==> config.mk <==
export PLATFORM = ihp-sg13g2
export DESIGN_NAME = vpe_psum_acc
export DESIGN_NICKNAME = d
export VERILOG_FILES = /design/src/rtl/vpe_psum_acc.sv
export SDC_FILE = /design/constraint.sdc
export NUM_CORES = 1
export LEC_CHECK = 0
export ABC_AREA = 1
export BUFFER_PORTS_ARGS = -buffer_cell sg13g2_buf_2
export CORE_ASPECT_RATIO = 1.25
export CORE_UTILIZATION = 55
export CTS_CLUSTER_SIZE = 4
export DETAILED_ROUTE_END_ITERATION = 6
export PLACE_DENSITY = 0.79
export SLEW_MARGIN = 25
export SYNTH_ARGS = -nofsm -noshare
export SYNTH_HDL_FRONTEND = slang
export SYNTH_SLANG_ARGS = --single-unit
==> constraint.sdc <==
create_clock -name clk -period 2.1 [get_ports clk]
set_input_delay 0.21 -clock clk [delete_from_list [all_inputs] [get_ports clk]]
set_output_delay 0.21 -clock clk [all_outputs]
set_load 0.02 [all_outputs]
==> src/rtl/vpe_psum_acc.sv <==
// vpe_psum_acc: groups a run-time number of consecutive PE partial results,
// sums them at full width and saturates each group sum back to DW bits.
// Group sums are queued in a 2-entry in-order buffer on the output side.
//
// Output handshake: o_data_v means the buffer head in o_data is valid. The
// head is consumed on any clk edge where o_data_v && o_ready. o_data holds
// steady until it is consumed, and reads 0 while the buffer is empty. The
// input side has no ready: a beat arrives whenever i_data_v is high. A group
// result that finds the buffer full, with no pop in the same cycle, is
// dropped and sets the sticky o_ovf flag.
module vpe_psum_acc #(
  parameter int DW    = 8,
  parameter int LEN_W = 8,
  parameter int ACC_W = 16
) (
  input  logic             clk,
  input  logic             rst,
  input  logic [LEN_W-1:0] cfg_len,
  input  logic             i_clear,
  input  logic [DW-1:0]    i_data,
  input  logic             i_data_v,
  output logic [DW-1:0]    o_data,
  output logic             o_data_v,
  input  logic             o_ready,
  output logic             o_busy,
  output logic             o_ovf
);

  generate
    if (ACC_W < DW + LEN_W) begin : g_width_check
      $error("vpe_psum_acc: ACC_W must be >= DW + LEN_W");
    end
  endgenerate

  typedef enum logic {IDLE = 1'b0, ACC = 1'b1} state_t;

  localparam logic signed [ACC_W-1:0] SAT_MAX = ACC_W'((2 ** (DW - 1)) - 1);
  localparam logic signed [ACC_W-1:0] SAT_MIN = ACC_W'(-(2 ** (DW - 1)));

  state_t                   state_q, state_d;
  logic signed [ACC_W-1:0]  acc_q, acc_d;
  logic [LEN_W-1:0]         cnt_q, cnt_d;
  logic [LEN_W-1:0]         len_q, len_d;
  logic signed [ACC_W-1:0]  data_sx;
  logic signed [ACC_W-1:0]  sum;
  logic [LEN_W:0]           cnt_inc;
  logic                     push_req;
  logic [DW-1:0]            push_val;

  logic [DW-1:0]            mem_q [2];
  logic                     rd_ptr_q, wr_ptr_q;
  logic [1:0]               occ_q;
  logic                     pop, push_ok;

  assign data_sx = {{(ACC_W - DW){i_data[DW-1]}}, i_data};
  assign cnt_inc = {1'b0, cnt_q} + {{LEN_W{1'b0}}, 1'b1};

  // State register together with the group datapath registers
  always_ff @(posedge clk) begin
    if (rst) begin
      state_q <= IDLE;
      acc_q   <= '0;
      cnt_q   <= '0;
      len_q   <= '0;
    end else begin
      state_q <= state_d;
      acc_q   <= acc_d;
      cnt_q   <= cnt_d;
      len_q   <= len_d;
    end
  end

  // Next state: open, extend, complete or abort a group; raise a push on completion
  always_comb begin
    state_d  = state_q;
    acc_d    = acc_q;
    cnt_d    = cnt_q;
    len_d    = len_q;
    sum      = '0;
    push_req = 1'b0;
    push_val = '0;
    if (i_clear) begin
      // Abort wins over a same-cycle beat; that beat is simply lost
      state_d = IDLE;
      acc_d   = '0;
      cnt_d   = '0;
    end else if (i_data_v) begin
      if (state_q == IDLE) begin
        len_d = (cfg_len == '0) ? LEN_W'(1) : cfg_len;
        sum   = data_sx;
        if (len_d == LEN_W'(1)) begin
          push_req = 1'b1;
        end else begin
          acc_d   = sum;
          cnt_d   = LEN_W'(1);
          state_d = ACC;
        end
      end else begin
        sum = acc_q + data_sx;
        if (cnt_inc == {1'b0, len_q}) begin
          push_req = 1'b1;
          acc_d    = '0;
          cnt_d    = '0;
          state_d  = IDLE;
        end else begin
          acc_d = sum;
          cnt_d = cnt_inc[LEN_W-1:0];
        end
      end
    end
    if (push_req) begin
      if (sum > SAT_MAX)      push_val = SAT_MAX[DW-1:0];
      else if (sum < SAT_MIN) push_val = SAT_MIN[DW-1:0];
      else                    push_val = sum[DW-1:0];
    end
  end

  // Outputs: busy mirrors the open-group state, data shows the buffer head or 0
  always_comb begin
    o_busy   = (state_q == ACC);
    o_data_v = (occ_q != 2'd0);
    o_data   = (occ_q != 2'd0) ? mem_q[rd_ptr_q] : '0;
  end

  assign pop     = o_data_v && o_ready;
  assign push_ok = push_req && ((occ_q != 2'd2) || pop);

  // Output buffer: in-order 2-entry FIFO; a full buffer still accepts a push when it pops
  always_ff @(posedge clk) begin
    if (rst) begin
      mem_q[0] <= '0;
      mem_q[1] <= '0;
      rd_ptr_q <= 1'b0;
      wr_ptr_q <= 1'b0;
      occ_q    <= 2'd0;
      o_ovf    <= 1'b0;
    end else begin
      if (push_ok) begin
        mem_q[wr_ptr_q] <= push_val;
        wr_ptr_q        <= ~wr_ptr_q;
      end
      if (pop) begin
        rd_ptr_q <= ~rd_ptr_q;
      end
      if (push_ok && !pop)      occ_q <= occ_q + 2'd1;
      else if (!push_ok && pop) occ_q <= occ_q - 2'd1;
      if (push_req && !push_ok) o_ovf <= 1'b1;
    end
  end

endmodule

==> results.json, run 1 <==
{
  "avgSynthCellArea_um2": 12.8,
  "grt_setup_unrepaired": "yes",
  "dp_slack_ns": -0.219,
  "io_pins": 32,
  "ir_drop_mv": 4.90,
  "multi_input_area_um2": 3680,
  "grt_pass1_vias": 3714,
  "clkSlewWorstSetupHoldPaths_ns": 0.05,
  "postPlaceCellArea_um2": 7770,
  "portBuffers": 31,
  "outcome": "finished, violations left",
  "nets": 781,
  "vias_per_cell": 5.58,
  "clock_sinks": 55,
  "finalCritPeriodShare": 1.16,
  "drc_errors": 0,
  "antenna_left": 0,
  "ff_latch_area_um2": 2700,
  "totalWireLength_um": 14700,
  "worstSetupPathType": "flip-flop to flip-flop",
  "postSynthRegisterBits": 55,
  "route.metal3.wl_um": 5130,
  "dr_total_vias": 4239,
  "syn_inst": 524,
  "leakage_uw": 0.241,
  "hp-class": "primary input to flip-flop",
  "cpMostUsedCell": "nand2_2",
  "synth_area_um2": 6720,
  "critical_path.slowest_cell": "dfrbpq_2",
  "drt_iter0_drc": 294,
  "drv_cap": 0,
  "ys_top_cells_by_count": "115 x nand2_1, 60 x inv_1, 56 x a21oi_1",
  "cts-root-buf": "buf_4",
  "final_cells": 759,
  "setup_ws_ns": -0.346,
  "synth.top_cells.by_area": "dfrbpq_1 40%, nand2_1 12%, a21oi_1 7.6%",
  "slew_violations": 0,
  "metal4_length_um": 1340,
  "ys.flop_type": "dfrbpq_1",
  "place_inst": 653,
  "synth.distinct_cells": 29,
  "max_slew.worst_pin.slew_ns": 0.285,
  "grt_pass1_wl_um": 21800,
  "yosysTopAreaCell": "dfrbpq_1",
  "fin_area_um2": 8770,
  "period_minus_slack_ns": 2.45,
  "grt_max_degree": 9,
  "std_cell_rows": 32,
  "place_hpwl_um": 9920,
  "violations": "negative setup slack",
  "start_util": 0.564,
  "grt_usage": 0.0881,
  "fin_util": 0.737,
  "die_y_um": 159,
  "setup_viol": 20,
  "wire_per_inst_um": 19.4,
  "final_hold_viol_count": 0,
  "nFillCells": 563,
  "antenna_cells": 0,
  "fmax_ghz": 0.409,
  "drv_fanout": 0,
  "die_area_um2": 21200,
  "crit_buf_inv": 3,
  "firstDrtPassIters": 5,
  "wl_metal2_um": 8260,
  "cpPeakStageDelay_ns": 0.20,
  "cts_buffers": 9,
  "worstPathArrival_ns": 2.57,
  "clock_latency_ns": 0.24,
  "slew-limit-headroom": 0.887,
  "synth_top_area_share": 0.401,
  "p_total_uw": 2130,
  "cp_max_fo": 7,
  "core_um2": 11900,
  "tritoncts": "done",
  "cp_top_family": "simple AND/OR/NAND/NOR gates",
  "syn_to_final_growth_pct": 30.6,
  "cp-start-kind": "flip-flop",
  "synth_most_common_cell": "nand2_1",
  "ys_seq_area_frac": 0.401,
  "drive_gt1_frac": 0.173,
  "cts_max_level": 3,
  "antenna_found_initial": 0,
  "skew_ns": 0.00922,
  "p_per_area_nw_per_um2": 243,
  "gp_congestion": 0.476,
  "end_kind": "flip-flop",
  "overflow": 0,
  "clockBufferDepth": 2,
  "n_tap_cell": 0,
  "cp.required_ns": 2.22,
  "yosysWarnings": 1,
  "fp.dieW_um": 134
}
-- flip-flops by register name, summed over array words and instances (netlist names), named ones only --
register,flops
acc_q,16
cnt_q,8
len_q,8
mem_q,16
o_busy,1
o_ovf,1
occ_q,2
rd_ptr_q,1
wr_ptr_q,1
-- metrics by stage --
step | TNS (ns) | hold slack [ns]
2_1_floorplan | 0 | 0.264
3_3_place_gp | -1.83 | 0.275
3_5_place_dp | -3.02 | 0.282
4_1_cts | -1.57 | 0.0954
5_1_grt | -7.89 | 0.0907
6_report | -4.94 | 0.109
-- placed cells by master (no fill, tap or decap), drive strengths merged, types with 5 or more instances in the layout --
| cell | instances |
|---|---|
| a21oi | 57 |
| xnor2 | 13 |
| nand2b | 5 |
| dfrbpq | 55 |
| and2 | 5 |
| nand3 | 35 |
| tiehi | 55 |
| o21ai | 40 |
| buf | 196 |
| xor2 | 10 |
| nor2b | 8 |
| nor2 | 39 |
| nand2 | 147 |
| nor3 | 13 |
| inv | 64 |
-- repair_timing --
action,4_1_cts,5_1_grt
setup buffers,44,82
hold endpoints to repair,0,0
gates resized for setup,3,37
pin swaps,9,29
setup endpoints to repair,17,33
hold buffers,0,0
-- path summary, 6_finish.rpt --
kind                                from     endpoint  slack (ns)  cells after the start
worst min-delay path                 rst     occ_q[0]        0.11                      2
worst max-delay path            acc_q[0]  mem_q[0][0]       -0.35                     27
worst min register to register     o_ovf        o_ovf        0.29                      2
worst max register to register  acc_q[0]  mem_q[0][0]       -0.35                     27
-- report_power, final --
group | internal [uW] | switching, uW | total (uW)
Combinational | 109 | 177 | 286
Clock | 160 | 230 | 390
Sequential | 1440 | 12.1 | 1450
-- layout make-up --
type                            count  area share
Multi-Input combinational cell    389       0.419
Sequential cell                    55       0.308
Inverter                           63      0.0407
Timing Repair Buffer              187       0.171
Clock inverter                      1    0.000620
Tie cell                           55      0.0455
Clock buffer                        9      0.0149
-- routing by layer --
| layer | GRT usage | vias to the layer above |
|---|---|---|
| Metal4 | 0.00620 | 2 |
| Metal1 | - | 2152 |
| Metal3 | 0.113 | 219 |
| Metal5 | 0 | - |
| Metal2 | 0.248 | 1866 |
-- cells by family after synthesis --
kind of cell	Yosys count	share of synthesized area
xor gates and xnor gates	23	0.0497
buffers and inverters	79	0.0716
and+or+nand+nor	262	0.331
other	1	0.00108
AOI/OAI and AO/OA	104	0.145
DFF	55	0.401
-- worst reg2reg max path, stage delays in order, from the launching register on --
cell and delay [ns]:
dfrbpq_2 0.20, nand2_2 0.05, o21ai_1 0.19, nand2_2 0.09, nand2_2 0.04, nand2_2 0.06, nand3_1 0.07, nand3_1 0.14
nand2_2 0.06, nand4_1 0.12, nand2_2 0.06, nand3_1 0.11, buf_1 0.10, nand3_1 0.04, nand2_1 0.07, nor2b_2 0.12
nor2_2 0.06, nor3_2 0.10, nand2_1 0.07, nor2_2 0.05, nor2_1 0.04, nand3_1 0.07, buf_8 0.10, buf_1 0.09
nand2_2 0.06, nand2_2 0.04, nand3_1 0.07, nand2_1 0.05
Power figures use the tool's default switching activity.
==> run 2, diff against run 1 <==
ABC_AREA = unset   (was 1)
PLACE_DENSITY = 0.77   (was 0.79)
==> run 2 against run 1 <==
Net effect: the run still ends with negative setup slack unresolved; combinational power is 19% higher; worst setup slack improved by 0.32 ns; synthesized area grew 29%; power up 2.3%; sequential share of layout area decreased by 2.9 points; count of clock-buffer cells in the layout unchanged; fmax rose by 15%; utilization down 10 points; clock skew hardly changed; cell area increased by 10%; global-route usage is 0.73 points higher; critical path type unchanged; largest power group unchanged.
==> results.json, run 2 <==
{
  "ys.flop_type": "dfrbpq_1",
  "die_area_um2": 25800,
  "cts_max_level": 3,
  "yosysTopAreaCell": "dfrbpq_1",
  "slew-limit-headroom": 0.880,
  "io_pins": 32,
  "setup_viol": 9,
  "outcome": "finished, violations left",
  "whs_ns": 0.151,
  "std_cell_rows": 36,
  "reg.largest.list": "acc_q (16), mem_q (16)",
  "p_int_uw": 1730,
  "max_slew.worst_pin.slew_ns": 0.300,
  "p_comb_frac": 0.156,
  "ys_seq_area_frac": 0.312,
  "synth.distinct_cells": 33,
  "die_y_um": 175,
  "p_per_area_nw_per_um2": 225,
  "totalWireLength_um": 18600,
  "antenna_left": 0,
  "antenna_found_initial": 0,
  "ir_drop_mv": 5.70,
  "layout_common_cells": "88 x nand2_1, 87 x buf_1, 72 x o21ai_1",
  "clkSlewWorstSetupHoldPaths_ns": 0.05,
  "postSynthRegisterBits": 55,
  "gp_congestion": 0.524,
  "period_minus_slack_ns": 2.13,
  "syn_inst": 690,
  "portBuffers": 31,
  "setup_ws_ns": -0.0277,
  "leakage_uw": 0.379,
  "antenna_cells": 0,
  "drive_gt1_frac": 0.0936,
  "postPlaceCellArea_um2": 9220,
  "overflow": 0,
  "drv_fanout": 0,
  "worstPathArrival_ns": 2.24,
  "clock_sinks": 55,
  "clockBufferDepth": 2,
  "grt_pass1_vias": 4815,
  "vias_per_cell": 6.40,
  "grt_setup_unrepaired": "yes",
  "grt_max_degree": 9,
  "syn_to_final_growth_pct": 12.1,
  "fin_util": 0.637,
  "place_hpwl_um": 14500,
  "dr_total_vias": 5271,
  "cp_max_fo": 4,
  "clkPwrFrac": 0.177,
  "p_sw_frac": 0.208,
  "synth_top_area_share": 0.312,
  "netSwitchingPower_uw": 454,
  "worstSetupPathType": "flip-flop to flip-flop",
  "fin_area_um2": 9690,
  "nets": 845,
  "slew_violations": 0,
  "layout_commonest_cell": "nand2_1",
  "n_tap_cell": 0,
  "drc_errors": 0,
  "p_total_uw": 2180,
  "grt_usage": 0.0954,
  "ys_top_cells_by_count": "90 x nand2_1, 72 x o21ai_1, 64 x nor2_1",
  "power_frac_seq": 0.666,
  "skew_ns": 0.00947,
  "wire_per_inst_um": 22.6,
  "cts_buffers": 9,
  "grt_pass1_wl_um": 29300,
  "finalCritPeriodShare": 1.01,
  "yosysWarnings": 1,
  "hp-class": "primary input to flip-flop",
  "cp-start-kind": "flip-flop",
  "avgSynthCellArea_um2": 12.5,
  "violations": "negative setup slack",
  "tritoncts": "done",
  "final_hold_viol_count": 0,
  "cts-root-buf": "buf_4",
  "clock_latency_ns": 0.24,
  "start_util": 0.568,
  "core_um2": 15200,
  "drv_cap": 0,
  "fp.dieW_um": 147,
  "fmax_ghz": 0.470,
  "end_kind": "flip-flop",
  "firstDrtPassIters": 5,
  "synth_area_um2": 8650,
  "cp.required_ns": 2.21,
  "synth.top_cells.by_area": "dfrbpq_1 31%, nand2_1 7.6%, o21ai_1 7.6%",
  "drt_iter0_drc": 379,
  "synth_most_common_cell": "nand2_1"
}
==> run 2: changes by cell type after synthesis, moves of 22 or more <==
cell and change:
nand2_1 -25, nand2_2 -32, or2_1 +22, inv_1 -31
buf_1 +31, o21ai_1 +32, nor2_1 +32
==> run 2: power groups by stage <==
| stage | clock network, uW | logic, uW | registers [uW] |
|---|---|---|---|
| after global routing | 448 | 374 | 1450 |
| after detailed placement | 0 | 310 | 1470 |
| after floorplan | 0 | 241 | 1460 |
| after CTS | 403 | 317 | 1450 |
| after global placement | 0 | 302 | 1470 |
| final | 387 | 341 | 1450 |
==> run 2: worst paths after layout <==
path               from     endpoint  slack [ns]  cells after the start
max reg2reg    acc_q[3]  mem_q[0][0]       -0.03                     13
max            acc_q[3]  mem_q[0][0]       -0.03                     13
min          cfg_len[2]     len_q[2]        0.15                      3
min reg2reg       o_ovf        o_ovf        0.30                      2
==> run 2: repair_timing <==
| item | 4_1_cts | 5_1_grt |
|---|---|---|
| setup buffers | 5 | 27 |
| pin swaps | 6 | 33 |
| setup endpoints to repair | 15 | 38 |
| hold buffers | 0 | 0 |
| resized for setup | 7 | 15 |
==> run 2: layout make-up <==
class                           instances  area, um2
Clock buffer                            9        131
Clock inverter                          1       5.44
Fill cell                             834       5530
Inverter                               29        158
Multi-Input combinational cell        536       5150
Sequential cell                        55       2700
Tie cell                               55        399
Timing Repair Buffer                  138       1140
==> run 2: cell families after synthesis <==
logic type,count (synthesis),share of synthesized area
other,1,0.000840
AND/OR/NAND/NOR,340,0.346
flip-flops,55,0.312
AO/OA/AOI/OAI,168,0.191
multiplexers,11,0.0231
buffers and inverters,98,0.0982
XOR/XNOR,17,0.0285
==> run 2: metal layers <==
layer / global-route usage / routed length (um) / vias to the layer above
Metal5: 0 / 4 / -
Metal4: 0.00335 / 1350 / 2
Metal3: 0.139 / 7550 / 281
Metal2: 0.252 / 9660 / 2369
Metal1: - / - / 2619
==> run 2: worst max-delay path: stages (launching register included) <==
cell and delay, ns:
dfrbpq_2 0.21, a22oi_1 0.14, o21ai_1 0.12, a221oi_1 0.21
buf_2 0.16, buf_1 0.08, or2_1 0.09, o21ai_1 0.08
or4_1 0.23, or4_1 0.21, nor4_2 0.17, buf_2 0.15
o21ai_1 0.09, nand3_1 0.06
==> run 2: stage by stage <==
step	worst slack, ns	cells	setup TNS [ns]
2_1_floorplan	0.143	744	0
3_3_place_gp	-0.0332	783	-0.186
3_5_place_dp	-0.138	783	-1.31
4_1_cts	0.00487	798	0
5_1_grt	-0.207	823	-2.18
6_report	-0.0277	823	-0.0833
